===== src/rtl/fd_pipe_stage_pkg.sv =====
`default_nettype none
// ============================================================================
//  Package     : fd_pkg
//  Description : Shared constants and types for the Fetch-to-Decode pipeline
//                stage: default field widths, bubble (NOP) slot values and
//                the three-state occupancy encoding.
//  Revision    : 1.0  initial release
// ============================================================================
package fd_pkg;

  localparam int DEF_INSTR_W = 32;
  localparam int DEF_PC_W    = 32;
  localparam int DEF_CNT_W   = 16;

  localparam logic [31:0] DEF_BUBBLE_INSTR = 32'h0000_0000;
  localparam logic [31:0] DEF_BUBBLE_PC    = 32'h0010_0000;

  localparam logic [1:0] ST_EMPTY = 2'd0;
  localparam logic [1:0] ST_FULL  = 2'd1;
  localparam logic [1:0] ST_SKID  = 2'd2;

  // EMPTY: nothing held; FULL: main slot valid; SKID: main and skid valid
  typedef enum logic [1:0] {
    S_EMPTY = ST_EMPTY,
    S_FULL  = ST_FULL,
    S_SKID  = ST_SKID
  } fd_state_t;

endpackage : fd_pkg
`default_nettype wire


===== src/rtl/fd_pipe_stage_if.sv =====
`default_nettype none
// ============================================================================
//  Interface   : fd_pipe_stage_if
//  Description : Bundles the Fetch-side handshake, Decode-side outputs,
//                control inputs and performance counters of fd_pipe_stage.
//  Modports    : master - the environment (drives Fetch beats, stall, flush)
//                slave  - the pipeline stage itself
//  Signals     : in_valid/in_ready/in_instr/in_pc4  Fetch handshake
//                stall/flush                        Decode control
//                out_valid/out_instr/out_pc4        Decode beat
//                stall_cnt/flush_cnt                saturating event counters
//  Revision    : 1.0  initial release
// ============================================================================
interface fd_pipe_stage_if
  import fd_pkg::*;
#(
  parameter int INSTR_W = DEF_INSTR_W,
  parameter int PC_W    = DEF_PC_W,
  parameter int CNT_W   = DEF_CNT_W
);

  logic               in_valid;
  logic               in_ready;
  logic [INSTR_W-1:0] in_instr;
  logic [PC_W-1:0]    in_pc4;
  logic               stall;
  logic               flush;
  logic               out_valid;
  logic [INSTR_W-1:0] out_instr;
  logic [PC_W-1:0]    out_pc4;
  logic [CNT_W-1:0]   stall_cnt;
  logic [CNT_W-1:0]   flush_cnt;

  modport master (
    output in_valid, in_instr, in_pc4, stall, flush,
    input  in_ready, out_valid, out_instr, out_pc4, stall_cnt, flush_cnt
  );

  modport slave (
    input  in_valid, in_instr, in_pc4, stall, flush,
    output in_ready, out_valid, out_instr, out_pc4, stall_cnt, flush_cnt
  );

endinterface : fd_pipe_stage_if
`default_nettype wire


===== src/rtl/fd_pipe_stage_sat_counter.sv =====
`default_nettype none
// ============================================================================
//  Module      : sat_counter
//  Description : Event counter that increments by one per cycle with inc=1
//                and sticks at all-ones instead of wrapping.
//  Ports       : clk   in  clock, rising edge
//                rst   in  asynchronous active-high reset (clears count)
//                inc   in  count this cycle
//                count out current count
//  Revision    : 1.0  initial release
// ============================================================================
module sat_counter
  import fd_pkg::*;
#(
  parameter int CNT_W = DEF_CNT_W
) (
  input  logic             clk,
  input  logic             rst,
  input  logic             inc,
  output logic [CNT_W-1:0] count
);

  logic [CNT_W-1:0] count_q;
  logic [CNT_W-1:0] count_d;

  always_comb begin
    count_d = count_q;
    if (inc && (count_q != {CNT_W{1'b1}})) begin
      count_d = count_q + {{(CNT_W-1){1'b0}}, 1'b1};
    end
  end

  always_ff @(posedge clk or posedge rst) begin
    if (rst) begin
      count_q <= '0;
    end else begin
      count_q <= count_d;
    end
  end

  assign count = count_q;

endmodule : sat_counter
`default_nettype wire


===== src/rtl/fd_pipe_stage.sv =====
`default_nettype none
// ============================================================================
//  Module      : fd_pipe_stage
//  Description : Fetch-to-Decode pipeline register with valid/ready handshake
//                and a one-entry skid slot behind the main register, giving
//                two entries of storage. in_ready is registered so Decode
//                stall never reaches Fetch combinationally. Flush discards
//                everything held and any beat accepted in the same cycle.
//  Ports       : clk  in  clock, rising edge
//                rst  in  asynchronous active-high reset
//                bus  fd_pipe_stage_if.slave (handshake, control, counters)
//  Revision    : 1.0  initial release
// ============================================================================
module fd_pipe_stage
  import fd_pkg::*;
#(
  parameter int                 INSTR_W      = DEF_INSTR_W,
  parameter int                 PC_W         = DEF_PC_W,
  parameter logic [INSTR_W-1:0] BUBBLE_INSTR = INSTR_W'(DEF_BUBBLE_INSTR),
  parameter logic [PC_W-1:0]    BUBBLE_PC    = PC_W'(DEF_BUBBLE_PC),
  parameter int                 CNT_W        = DEF_CNT_W
) (
  input  logic             clk,
  input  logic             rst,
  fd_pipe_stage_if.slave   bus
);

  fd_state_t          state_q,      state_d;
  logic [INSTR_W-1:0] main_instr_q, main_instr_d;
  logic [PC_W-1:0]    main_pc4_q,   main_pc4_d;
  logic [INSTR_W-1:0] skid_instr_q, skid_instr_d;
  logic [PC_W-1:0]    skid_pc4_q,   skid_pc4_d;
  logic               in_ready_q,   in_ready_d;

  logic accept;
  logic consume;
  logic out_valid;

  assign out_valid = (state_q != S_EMPTY);
  assign accept    = bus.in_valid & in_ready_q;
  assign consume   = out_valid & ~bus.stall;

  // Next-state and datapath. Empty slots are always reloaded with bubble
  // values so Decode sees a NOP whenever out_valid is low.
  always_comb begin
    state_d      = state_q;
    main_instr_d = main_instr_q;
    main_pc4_d   = main_pc4_q;
    skid_instr_d = skid_instr_q;
    skid_pc4_d   = skid_pc4_q;

    case (state_q)
      S_EMPTY: begin
        if (accept) begin
          main_instr_d = bus.in_instr;
          main_pc4_d   = bus.in_pc4;
          state_d      = S_FULL;
        end
      end
      S_FULL: begin
        if (accept && consume) begin
          main_instr_d = bus.in_instr;
          main_pc4_d   = bus.in_pc4;
        end else if (accept) begin
          skid_instr_d = bus.in_instr;
          skid_pc4_d   = bus.in_pc4;
          state_d      = S_SKID;
        end else if (consume) begin
          main_instr_d = BUBBLE_INSTR;
          main_pc4_d   = BUBBLE_PC;
          state_d      = S_EMPTY;
        end
      end
      S_SKID: begin
        // in_ready is low here, so no new beat can arrive alongside
        if (consume) begin
          main_instr_d = skid_instr_q;
          main_pc4_d   = skid_pc4_q;
          skid_instr_d = BUBBLE_INSTR;
          skid_pc4_d   = BUBBLE_PC;
          state_d      = S_FULL;
        end
      end
      default: begin
        main_instr_d = BUBBLE_INSTR;
        main_pc4_d   = BUBBLE_PC;
        skid_instr_d = BUBBLE_INSTR;
        skid_pc4_d   = BUBBLE_PC;
        state_d      = S_EMPTY;
      end
    endcase

    // Flush wins over stall and over any same-cycle accept (wrong path)
    if (bus.flush) begin
      main_instr_d = BUBBLE_INSTR;
      main_pc4_d   = BUBBLE_PC;
      skid_instr_d = BUBBLE_INSTR;
      skid_pc4_d   = BUBBLE_PC;
      state_d      = S_EMPTY;
    end

    in_ready_d = (state_d != S_SKID);
  end

  // in_ready resets low and rises on the first edge after reset release
  always_ff @(posedge clk or posedge rst) begin
    if (rst) begin
      state_q      <= S_EMPTY;
      main_instr_q <= BUBBLE_INSTR;
      main_pc4_q   <= BUBBLE_PC;
      skid_instr_q <= BUBBLE_INSTR;
      skid_pc4_q   <= BUBBLE_PC;
      in_ready_q   <= 1'b0;
    end else begin
      state_q      <= state_d;
      main_instr_q <= main_instr_d;
      main_pc4_q   <= main_pc4_d;
      skid_instr_q <= skid_instr_d;
      skid_pc4_q   <= skid_pc4_d;
      in_ready_q   <= in_ready_d;
    end
  end

  assign bus.in_ready  = in_ready_q;
  assign bus.out_valid = out_valid;
  assign bus.out_instr = main_instr_q;
  assign bus.out_pc4   = main_pc4_q;

  sat_counter #(
    .CNT_W (CNT_W)
  ) u_stall_cnt (
    .clk   (clk),
    .rst   (rst),
    .inc   (out_valid & bus.stall),
    .count (bus.stall_cnt)
  );

  sat_counter #(
    .CNT_W (CNT_W)
  ) u_flush_cnt (
    .clk   (clk),
    .rst   (rst),
    .inc   (bus.flush),
    .count (bus.flush_cnt)
  );

endmodule : fd_pipe_stage
`default_nettype wire


===== src/flat_wrapper.sv =====
// flat-port wrapper written by rule: the top's interface ports become plain ports
module fd_pipe_stage_flat import fd_pkg::*;
#(
  parameter int                 INSTR_W      = DEF_INSTR_W,
  parameter int                 PC_W         = DEF_PC_W,
  parameter logic [INSTR_W-1:0] BUBBLE_INSTR = INSTR_W'(DEF_BUBBLE_INSTR),
  parameter logic [PC_W-1:0]    BUBBLE_PC    = PC_W'(DEF_BUBBLE_PC),
  parameter int                 CNT_W        = DEF_CNT_W
)
  (clk, rst, bus_in_valid, bus_in_instr, bus_in_pc4, bus_stall, bus_flush, bus_in_ready, bus_out_valid, bus_out_instr, bus_out_pc4, bus_stall_cnt, bus_flush_cnt);
  fd_pipe_stage_if #(.INSTR_W(INSTR_W), .PC_W(PC_W), .CNT_W(CNT_W)) bus_i ();
  input  logic clk;
  input  logic rst;
  input wire logic [$bits(bus_i.in_valid)-1:0] bus_in_valid;
  input wire logic [$bits(bus_i.in_instr)-1:0] bus_in_instr;
  input wire logic [$bits(bus_i.in_pc4)-1:0] bus_in_pc4;
  input wire logic [$bits(bus_i.stall)-1:0] bus_stall;
  input wire logic [$bits(bus_i.flush)-1:0] bus_flush;
  output wire logic [$bits(bus_i.in_ready)-1:0] bus_in_ready;
  output wire logic [$bits(bus_i.out_valid)-1:0] bus_out_valid;
  output wire logic [$bits(bus_i.out_instr)-1:0] bus_out_instr;
  output wire logic [$bits(bus_i.out_pc4)-1:0] bus_out_pc4;
  output wire logic [$bits(bus_i.stall_cnt)-1:0] bus_stall_cnt;
  output wire logic [$bits(bus_i.flush_cnt)-1:0] bus_flush_cnt;
  assign bus_i.in_valid = bus_in_valid;
  assign bus_i.in_instr = bus_in_instr;
  assign bus_i.in_pc4 = bus_in_pc4;
  assign bus_i.stall = bus_stall;
  assign bus_i.flush = bus_flush;
  assign bus_in_ready = bus_i.in_ready;
  assign bus_out_valid = bus_i.out_valid;
  assign bus_out_instr = bus_i.out_instr;
  assign bus_out_pc4 = bus_i.out_pc4;
  assign bus_stall_cnt = bus_i.stall_cnt;
  assign bus_flush_cnt = bus_i.flush_cnt;
  fd_pipe_stage #(.INSTR_W(INSTR_W), .PC_W(PC_W), .BUBBLE_INSTR(BUBBLE_INSTR), .BUBBLE_PC(BUBBLE_PC), .CNT_W(CNT_W)) u_core (.clk(clk), .rst(rst), .bus(bus_i));
endmodule

===== config.mk =====
export PLATFORM = ihp-sg13g2
export DESIGN_NAME = fd_pipe_stage_flat
export DESIGN_NICKNAME = d
export VERILOG_FILES = /design/src/rtl/fd_pipe_stage_pkg.sv /design/src/rtl/fd_pipe_stage_if.sv /design/src/rtl/fd_pipe_stage_sat_counter.sv /design/src/rtl/fd_pipe_stage.sv /design/src/flat_wrapper.sv
export SDC_FILE = /design/constraint.sdc
export NUM_CORES = 1
export LEC_CHECK = 0
export BUFFER_PORTS_ARGS = -buffer_cell sg13g2_buf_2
export CAP_MARGIN = 30
export CORE_MARGIN = 25
export CORE_UTILIZATION = 30
export DETAILED_ROUTE_END_ITERATION = 7
export GPL_TIMING_DRIVEN = 0
export HOLD_SLACK_MARGIN = 0.12
export PLACE_DENSITY = 0.52
export SETUP_SLACK_MARGIN = 0.02
export SLEW_MARGIN = 20
export SYNTH_ARGS = -nofsm -noshare
export SYNTH_HDL_FRONTEND = slang
export SYNTH_SLANG_ARGS = --single-unit

===== constraint.sdc =====
create_clock -name clk -period 3.9 [get_ports clk]
set_input_delay 0.39 -clock clk [delete_from_list [all_inputs] [get_ports clk]]
set_output_delay 0.39 -clock clk [all_outputs]
set_load 0.01 [all_outputs]

Yosys cells after proc, flatten, opt, wreduce, memory -nomap -nowiden
Cells that the tools add are included.
{ "totals": {"ff_bits": 163, "in_bits": 69, "out_inout_bits": 98} }
{ "classes": {"add_sub_neg": 2, "eq_ne": 12, "muxes": 27, "n_bitwise": 4, "reduce_logical": 7} }
{ "ops": {"columns": ["operator", "n"], "rows": [
  ["$mux W32", 16],
  ["$pmux W32 S3", 4],
  ["$add A16 B1 Y16 const B", 2],
  ["$ne A16 B16 Y1 const B", 2],
  ["$mux W2", 6],
  ["$ne A3 B2 Y1 const B", 3],
  ["$reduce_and A4 Y1", 2],
  ["$pmux W2 S3", 1],
  ["$ne A2 B2 Y1 const B", 2],
  ["$ne A4 B2 Y1 const B", 1],
  ["$ne A4 B4 Y1 const B", 1],
  ["$and A1 B1 Y1", 3],
  ["$logic_and A1 B1 Y1", 3],
  ["$ne A3 B3 Y1 const B", 1],
  ["$eq A2 B1 Y1 const B", 1],
  ["$eq A2 B2 Y1 const B", 1],
  ["$logic_not A2 Y1", 1],
  ["$reduce_bool A2 Y1", 1],
  ["$not A1 Y1", 1]
]} }

Longest topological paths before layout
Gate-level depths: netlist of run 1.
{ "logic_depth": {"word_depth": 8, "depth_mapped": 8, "depth_no_buf": 4} }

By module
From an unflattened synthesis of run 1, not the netlist that was laid out.
{ "unflattened": {"cells_unflattened": 890, "hier_area_um2": 15781.6} }
{ "by_module_without_submodules": {"columns": ["module", "instances", "cells_per_inst", "area_per_inst_um2"], "rows": [
  ["fd_pipe_stage", 1, 738, 13009.2],
  ["sat_counter", 2, 76, 1386.2]
]} }

Worst setup path before layout of run 1
No wires, ideal clock.
{ "synth_path": {"path_kind": "input to register", "from": "input bus_flush", "to": "register u_core.u_flush_cnt.count_q[14] (netlist: u_core.u_flush_cnt.count[14])", "arrival_time_ps": 1180, "slack_ps": 2598, "path_stages": 6, "path_buffers": 2, "cell_sequence": "buf_8 and4_1 buf_2 and4_1 and4_1 mux2_1"} }
{ "synth_between": {"elab_chain_cells": 1} }
{ "synth_lines": {"columns": ["element", "line", "rtl"], "rows": [
  ["start, declared", "flat_wrapper.sv:18", "input wire logic [$bits(bus_i.flush)-1:0] bus_flush;"],
  ["$logic_and A1 B1 Y1", "fd_pipe_stage_sat_counter.sv:28", "if (inc && (count_q != {CNT_W{1'b1}})) begin"],
  ["end signal, assigned", "fd_pipe_stage_sat_counter.sv:37", "count_q <= count_d;"],
  ["end, declared", "fd_pipe_stage_sat_counter.sv:23", "logic [CNT_W-1:0] count_q;"]
]} }
No other way between the ends.
A chain may end at the register's enable or synchronous reset.

Final worst setup path of run 1
{ "layout_path": {"from": "register u_core.state_q[1]", "to": "output bus_out_valid"} }
{ "layout_between": {"elab_chain_cells": 1} }
{ "layout_lines": {"columns": ["element", "line", "rtl"], "rows": [
  ["start, declared", "fd_pipe_stage.sv:28", "fd_state_t state_q, state_d;"],
  ["start signal, assigned", "fd_pipe_stage.sv:115", "state_q <= state_d;"],
  ["$reduce_bool A2 Y1", "fd_pipe_stage.sv:39", "assign out_valid = (state_q != S_EMPTY);"],
  ["end, declared", "flat_wrapper.sv:20", "output wire logic [$bits(bus_i.out_valid)-1:0] bus_out_valid;"]
]} }
No other way between the ends.

==> out/qor.txt, run 1 <==
Status: complete, but fails checks
Failing checks: fanout limit
Vias in the first global route: 9332
Tapcell Cnt: 0
Max_slew headroom: 0.8544
Share of cells above drive strength 1: 0.1964
Post-Synthesis Cells: 1046
Critical path arrival: 1.56 ns
Gr usage total: 0.07734
Syn_nets: 1115
Placer congestion estimate: 0.5213
F_max: 512.0 MHz
Post-CTS Setup Repair Bufs: 0
Synth unique cells: 29
Worst vdd ir: 2.364 mV
Fin crit share: 0.5008
First-pass GRT wire length: 70680 microns
DRT antenna net count: 0
Required @ worst endpoint: 3.51 ns
Final hold vios: 0
Max-fanout violation count: 1
TritonCTS Sinks: 163
HPWL after detailed placement: 38150 microns
Sequential share of the synthesized area: 0.4816
Via count: 8988
Area leader, netlist: dfrbpq_1
Slew @ Worst Pin: 0.3650 ns
Final setup viols: 0
Synth area leaders: dfrbpq_1, nor3_1, a21oi_1
Area Overhead vs Synth: 23.53%
Antenna diode count: 0
Synthesized area per cell: 15.85 sq um
CTS root buf: buf_8
Final Skew: 0.005881 ns
Pleak: 2.205 uW
Max FO, Critical Path: 8
Residual DRC: 0
Die width: 285.1 microns
Nets: 1453
Core Region: 54010 sq um
Min cycle time layout: 1.953 ns
Register bit total from synthesis: 163
DRT Pass-1 Iters: 4
Hold_buf cts: 0
Finished Core Util: 0.3792
Top-area cell type share of the netlist area: 0.4816
Placed cell area: 18960 sq um
TritonCTS clock tree: built
DR vias/cell: 6.490
Mapped cell area: 16580 sq um
Initial Utilization: 0.3070
Critical Path Start Type: flip-flop
Die Ht: 285.1 microns
H-Tree Depth: 5
Buffers on Ports: 164
Final wirelength: 48130 microns
Die ar.: 81280 sq um
Final Cell Area: 20480 sq um
GR Overflow Total: 0
Fillers: 3466
RSZ-0062 raised after global routing: no
# resized after CTS: 0
Max_cap viols: 0
Avg WL per Cell: 34.75 microns
Pins Over Slew Limit: 0
Setup CP Type: reg2out
Largest net degree at the start of global routing: 17
Pwr dens: 245.3 nW/um^2
Worst-Skew Late Latency: 0.38 ns
TritonCTS buffer count: 49
Antenna violations before repair: 0
Rows: 61
Storage cell area: 7985 sq um
Multi-input gate area: 7185 sq um
Syn. warnings: 1
Hold Path Class: in2reg
Element type at the critical path end: primary output
Clock buffer depth: 3
Ports: 167
Initial drt markers: 479
Clk slew on worst S/H paths: 0.03 ns
-- final cells by class --
type / instances / area share
Clock inverter: 3 / 0.0007973
Multi-Input combinational cell: 710 / 0.3508
Timing Repair Buffer: 287 / 0.1162
Buffer: 103 / 0.05023
Clock buffer: 49 / 0.07344
Sequential cell: 163 / 0.3899
Inverter: 70 / 0.01860
-- Yosys cell counts --
cell type  count
a21o_1         4
nand4_1        8
or4_2          1
buf_1         48
nand3b_1       2
nand2b_1      72
buf_8          8
nor2_1        12
dfrbpq_1     163
nor3_2         1
xnor2_1        8
nor3_1       195
o21ai_1        8
inv_1         70
mux2_1        70
nand2_1       74
or2_1          4
buf_2         35
and3_1         3
and4_1         5
nor4_1        66
buf_4         12
or3_2          1
a21oi_1      143
nand3_1       13
or4_1          1
nor2b_1        3
nor2_2         1
and2_1        15
-- worst max-delay path, cell delays in order, from the launching register on --
cell	delay, ns
dfrbpq_1	0.19
buf_2	0.11
buf_1	0.19
buf_2	0.14
buf_1	0.19
buf_1	0.16
or2_1	0.11
buf_2	0.09
-- cells in the final DEF (no fill, tap or decap), types with 3 or more instances in the layout --
cell / synthesis / final
buf_2: 35 / 199
nor3_1: 195 / 195
buf_1: 48 / 171
dfrbpq_1: 163 / 163
a21oi_1: 143 / 143
nand2_1: 74 / 74
inv_1: 70 / 73
nand2b_1: 72 / 72
mux2_1: 70 / 70
nor4_1: 66 / 66
buf_8: 8 / 41
buf_16: 0 / 16
and2_1: 15 / 15
nand3_1: 13 / 13
buf_4: 12 / 12
nor2_1: 12 / 12
o21ai_1: 8 / 8
nand4_1: 8 / 8
xnor2_1: 8 / 8
and4_1: 5 / 5
or2_1: 4 / 4
a21o_1: 4 / 4
and3_1: 3 / 3
nor2b_1: 3 / 3
-- metrics by stage --
step	TNS, ns	total power, uW	setup slack [ns]	cells	hold slack (ns)
6_report	0	5025	1.947	1385	0.2549
5_1_grt	0	5211	1.810	1385	0.2244
4_1_cts	0	5052	1.919	1385	0.2313
3_5_place_dp	0	3249	1.743	1333	0.2768
3_3_place_gp	-144.88	3235	-0.9937	1210	0.2750
2_1_floorplan	0	2949	0.5291	1046	0.2644
-- state kept, by name (all words and copies together) (netlist names) --
| register | flops |
|---|---|
| u_core.bus.out_instr | 32 |
| u_core.bus.out_pc4 | 32 |
| u_core.skid_instr_q | 32 |
| u_core.skid_pc4_q | 32 |
| u_core.u_flush_cnt.count | 16 |
| u_core.u_stall_cnt.count | 16 |
| u_core.state_q | 2 |
| u_core.bus.in_ready | 1 |
-- worst paths after layout --
kind,from,slack (ns),endpoint,cells after the start
max reg2reg,u_core.state_q[0]$_DFF_PP0_,2.01,u_core.skid_pc4_q[4]$_DFFE_PP0P_,10
min reg2reg,u_core.bus.out_instr[20]$_DFFE_PP0P_,0.28,u_core.bus.out_instr[20]$_DFFE_PP0P_,2
max in group asynchronous,rst,2.69,u_core.u_stall_cnt.count[11]$_DFFE_PP0P_,6
min in group asynchronous,rst,0.49,u_core.skid_instr_q[27]$_DFFE_PP0P_,3
max,u_core.state_q[1]$_DFF_PP0_,1.95,bus_out_valid,7
min,bus_in_pc4[20],0.25,u_core.skid_pc4_q[20]$_DFFE_PP1P_,3
-- power breakdown --
| part | switching [uW] | internal (uW) |
|---|---|---|
| Combinational | 369 | 286 |
| Sequential | 79.7 | 2490 |
| Clock | 579 | 1220 |
-- layer usage --
layer,vias to the layer above,GRT usage,routed length [microns]
Metal1,4452,-,-
Metal2,4328,0.1888,24670
Metal3,208,0.1266,22150
Metal4,0,0,1309
Metal5,-,0,0
-- kinds of logic (layout without fill, tap and decap cells) --
logic type | after synthesis | after routing | share of synthesized area
multiplexers | 70 | 70 | 0.07660
XOR/XNOR | 8 | 8 | 0.007004
flip-flops | 163 | 163 | 0.4816
buffers and inverters | 173 | 512 | 0.08503
AO/OA/AOI/OAI | 155 | 155 | 0.08569
AND/OR/NAND/NOR | 477 | 477 | 0.2641
(Power assumes the default switching activity.)
==> run 2: changes to the inputs <==
Settings changed: PLACE_DENSITY 0.52 to 0.54.
Clock period 3.9 ns to 1.7 ns, I/O delays scaled along.
==> out/qor.txt, run 2 (synthesis results as in run 1) <==
H-Tree Depth: 5 (unchanged)
Die ar.: 81280 sq um (unchanged)
Critical Path Start Type: flip-flop
Storage cell area: 7985 sq um (unchanged)
DR vias/cell: 6.260 (-3.5%)
Worst-Skew Late Latency: 0.37 ns (about the same)
Pins Over Slew Limit: 0 (unchanged)
Slowest cell on the critical path: mux2_1
Final hold vios: 0 (unchanged)
Most common cell after layout, fill and taps aside: buf_2
HPWL after detailed placement: 38410 microns (+0.69%)
Failing checks: fanout limit
Reg2Reg Depth: 10 (unchanged)
Fillers: 3428 (-1.1%)
TritonCTS clock tree: built
Top delay family on crit path: buffers and inverters
Max_cap viols: 0 (unchanged)
Max FO, Critical Path: 8 (unchanged)
Pwr dens: 538.8 nW/um^2 (+120%)
Hold Path Class: in2reg
TritonCTS buffer count: 49 (unchanged)
Final Cell Area: 21780 sq um (+6.3%)
Clk slew on worst S/H paths: 0.03 ns (about the same)
Area Overhead vs Synth: 31.35%
CP dominant cell by count: buf_2
Metal4 WL: 1537 microns (+17%)
Element type at the critical path end: flip-flop
Most frequent cells in the layout: buf_2, nor3_1, dfrbpq_1
Min cycle time layout: 1.577 ns
Gr usage total: 0.07984 (+0.002504)
Overall power: 11730 uW (+130%)
Critical-path cell list: buf_8 -> buf_2 -> nor2b_1 -> a21oi_1 -> nor2_1 -> buf_4 -> buf_2 -> buf_8 -> buf_2 -> mux2_1
Stages on worst setup path: 10 (+3)
TritonCTS Sinks: 163 (unchanged)
Required @ worst endpoint: 1.95 ns (-1.56 ns)
Tapcell Cnt: 0 (unchanged)
Worst hold slack: 0.1619 ns (-0.09301 ns)
RSZ-0062 raised after global routing: no
Largest net degree at the start of global routing: 17 (unchanged)
Die width: 285.1 microns (unchanged)
Max-fanout violation count: 1 (unchanged)
Placer congestion estimate: 0.5183 (-0.58%)
Slew @ Worst Pin: 0.2882 ns (-0.07683 ns)
Residual DRC: 0 (unchanged)
Antenna violations before repair: 0 (unchanged)
Initial drt markers: 581 (+21%)
GR Overflow Total: 0 (unchanged)
Clock buffer depth: 3 (unchanged)
Setup CP Type: reg2reg
F_max: 634.1 MHz
Worst Path Buf+Inv: 6 (unchanged)
Via count: 9071 (+0.92%)
Hold Crit Depth: 4 (+1)
DRT Pass-1 Iters: 5 (+1)
Crit path largest cell delay: 0.20 ns (about the same)
Ports: 167 (unchanged)
Multi-input gate area: 7337 sq um (+2.1%)
Nets: 1517 (+4.4%)
Avg WL per Cell: 34.54 microns (-0.59%)
Final wirelength: 50050 microns (+4.0%)
Die Ht: 285.1 microns (unchanged)
Placed cell area: 18950 sq um (about the same)
CTS root buf: buf_8
Status: complete, but fails checks
Core Region: 54010 sq um (unchanged)
Max_slew headroom: 0.8851 (+0.03064)
Antenna diode count: 0 (unchanged)
Final Skew: 0.006298 ns (+0.0004178 ns)
Finished Core Util: 0.4032 (+0.02402)
Metal3 wire len: 23130 microns (+4.5%)
Share of cells above drive strength 1: 0.2208 (+0.02445)
Final setup viols: 0 (unchanged)
Fin crit share: 0.9276
DRT antenna net count: 0 (unchanged)
Vias in the first global route: 9694 (+3.9%)
Initial Utilization: 0.3070 (unchanged)
Worst vdd ir: 10.72 mV (+350%)
Buffers on Ports: 164 (unchanged)
Critical path arrival: 1.83 ns (+0.27 ns)
Metal2 Routed Length: 25380 microns (+2.9%)
First-pass GRT wire length: 73580 microns (+4.1%)
Rows: 61 (unchanged)
Pleak: 2.142 uW (-2.8%)
-- run 2: changes by cell type in the layout (fill, tap and decap cells not counted), sizes merged --
cell and change:
buf -2, dlygate4sd3 +66
-- run 2: routing by layer --
metal	global-route usage	vias up	part of all wire
Metal5	0	-	0
Metal4	0.001582	0	0.031
Metal3	0.1325	235	0.46
Metal2	0.1911	4259	0.51
Metal1	-	4577	-
-- run 2: where the power goes --
group	switching (uW)	internal, uW
Combinational	886	759
Clock	1390	2800
Sequential	187	5710
Total	2470	9260
-- run 2: area by class of cell --
type,count,share of cell area
inverters,70,0.01775
clock inverters,3,0.0007498
clock buffers,49,0.06907
multi-input cells,710,0.3369
repair buffers,351,0.1616
plain buffers,103,0.04724
flip-flops and latches,163,0.3667
-- run 2: per-stage QoR --
| step | setup WS, ns | instances | TNS, ns |
|---|---|---|---|
| 2_1_floorplan | 0.5766 | 1046 | 0 |
| 5_1_grt | 0.01103 | 1449 | 0 |
| 4_1_cts | 0.03622 | 1449 | 0 |
| 3_5_place_dp | -0.2060 | 1331 | -12.21 |
| 6_report | 0.1231 | 1449 | 0 |
| 3_3_place_gp | 0.06865 | 1210 | 0 |
-- run 2: path summary, 6_finish.rpt --
path	startpoint	slack (ns)	to
min reg2reg	u_core.bus.out_instr[6]$_DFFE_PP0P_	0.28	u_core.bus.out_instr[6]$_DFFE_PP0P_
max in group asynchronous	rst	0.68	u_core.u_stall_cnt.count[10]$_DFFE_PP0P_
max reg2reg	u_core.state_q[0]$_DFF_PP0_	0.12	u_core.skid_pc4_q[10]$_DFFE_PP0P_
max	u_core.state_q[0]$_DFF_PP0_	0.12	u_core.skid_pc4_q[10]$_DFFE_PP0P_
min in group asynchronous	rst	0.41	u_core.skid_pc4_q[13]$_DFFE_PP0P_
min	bus_flush	0.16	u_core.skid_pc4_q[18]$_DFFE_PP0P_
-- run 2: repair_timing --
item | 4_1_cts | 5_1_grt
setup endpoints to repair | 94 | 49
setup buffers | 0 | 0
resized for setup | 17 | 33
hold buffers | 66 | 0
endpoints found under the hold margin | 68 | 0
-- run 2: tightest hold or removal path, delay by kind of cell --
kind                   cells  cell delay [ns]
buffers and inverters      2             0.16
muxes                      1             0.11
and+or+nand+nor            1             0.06
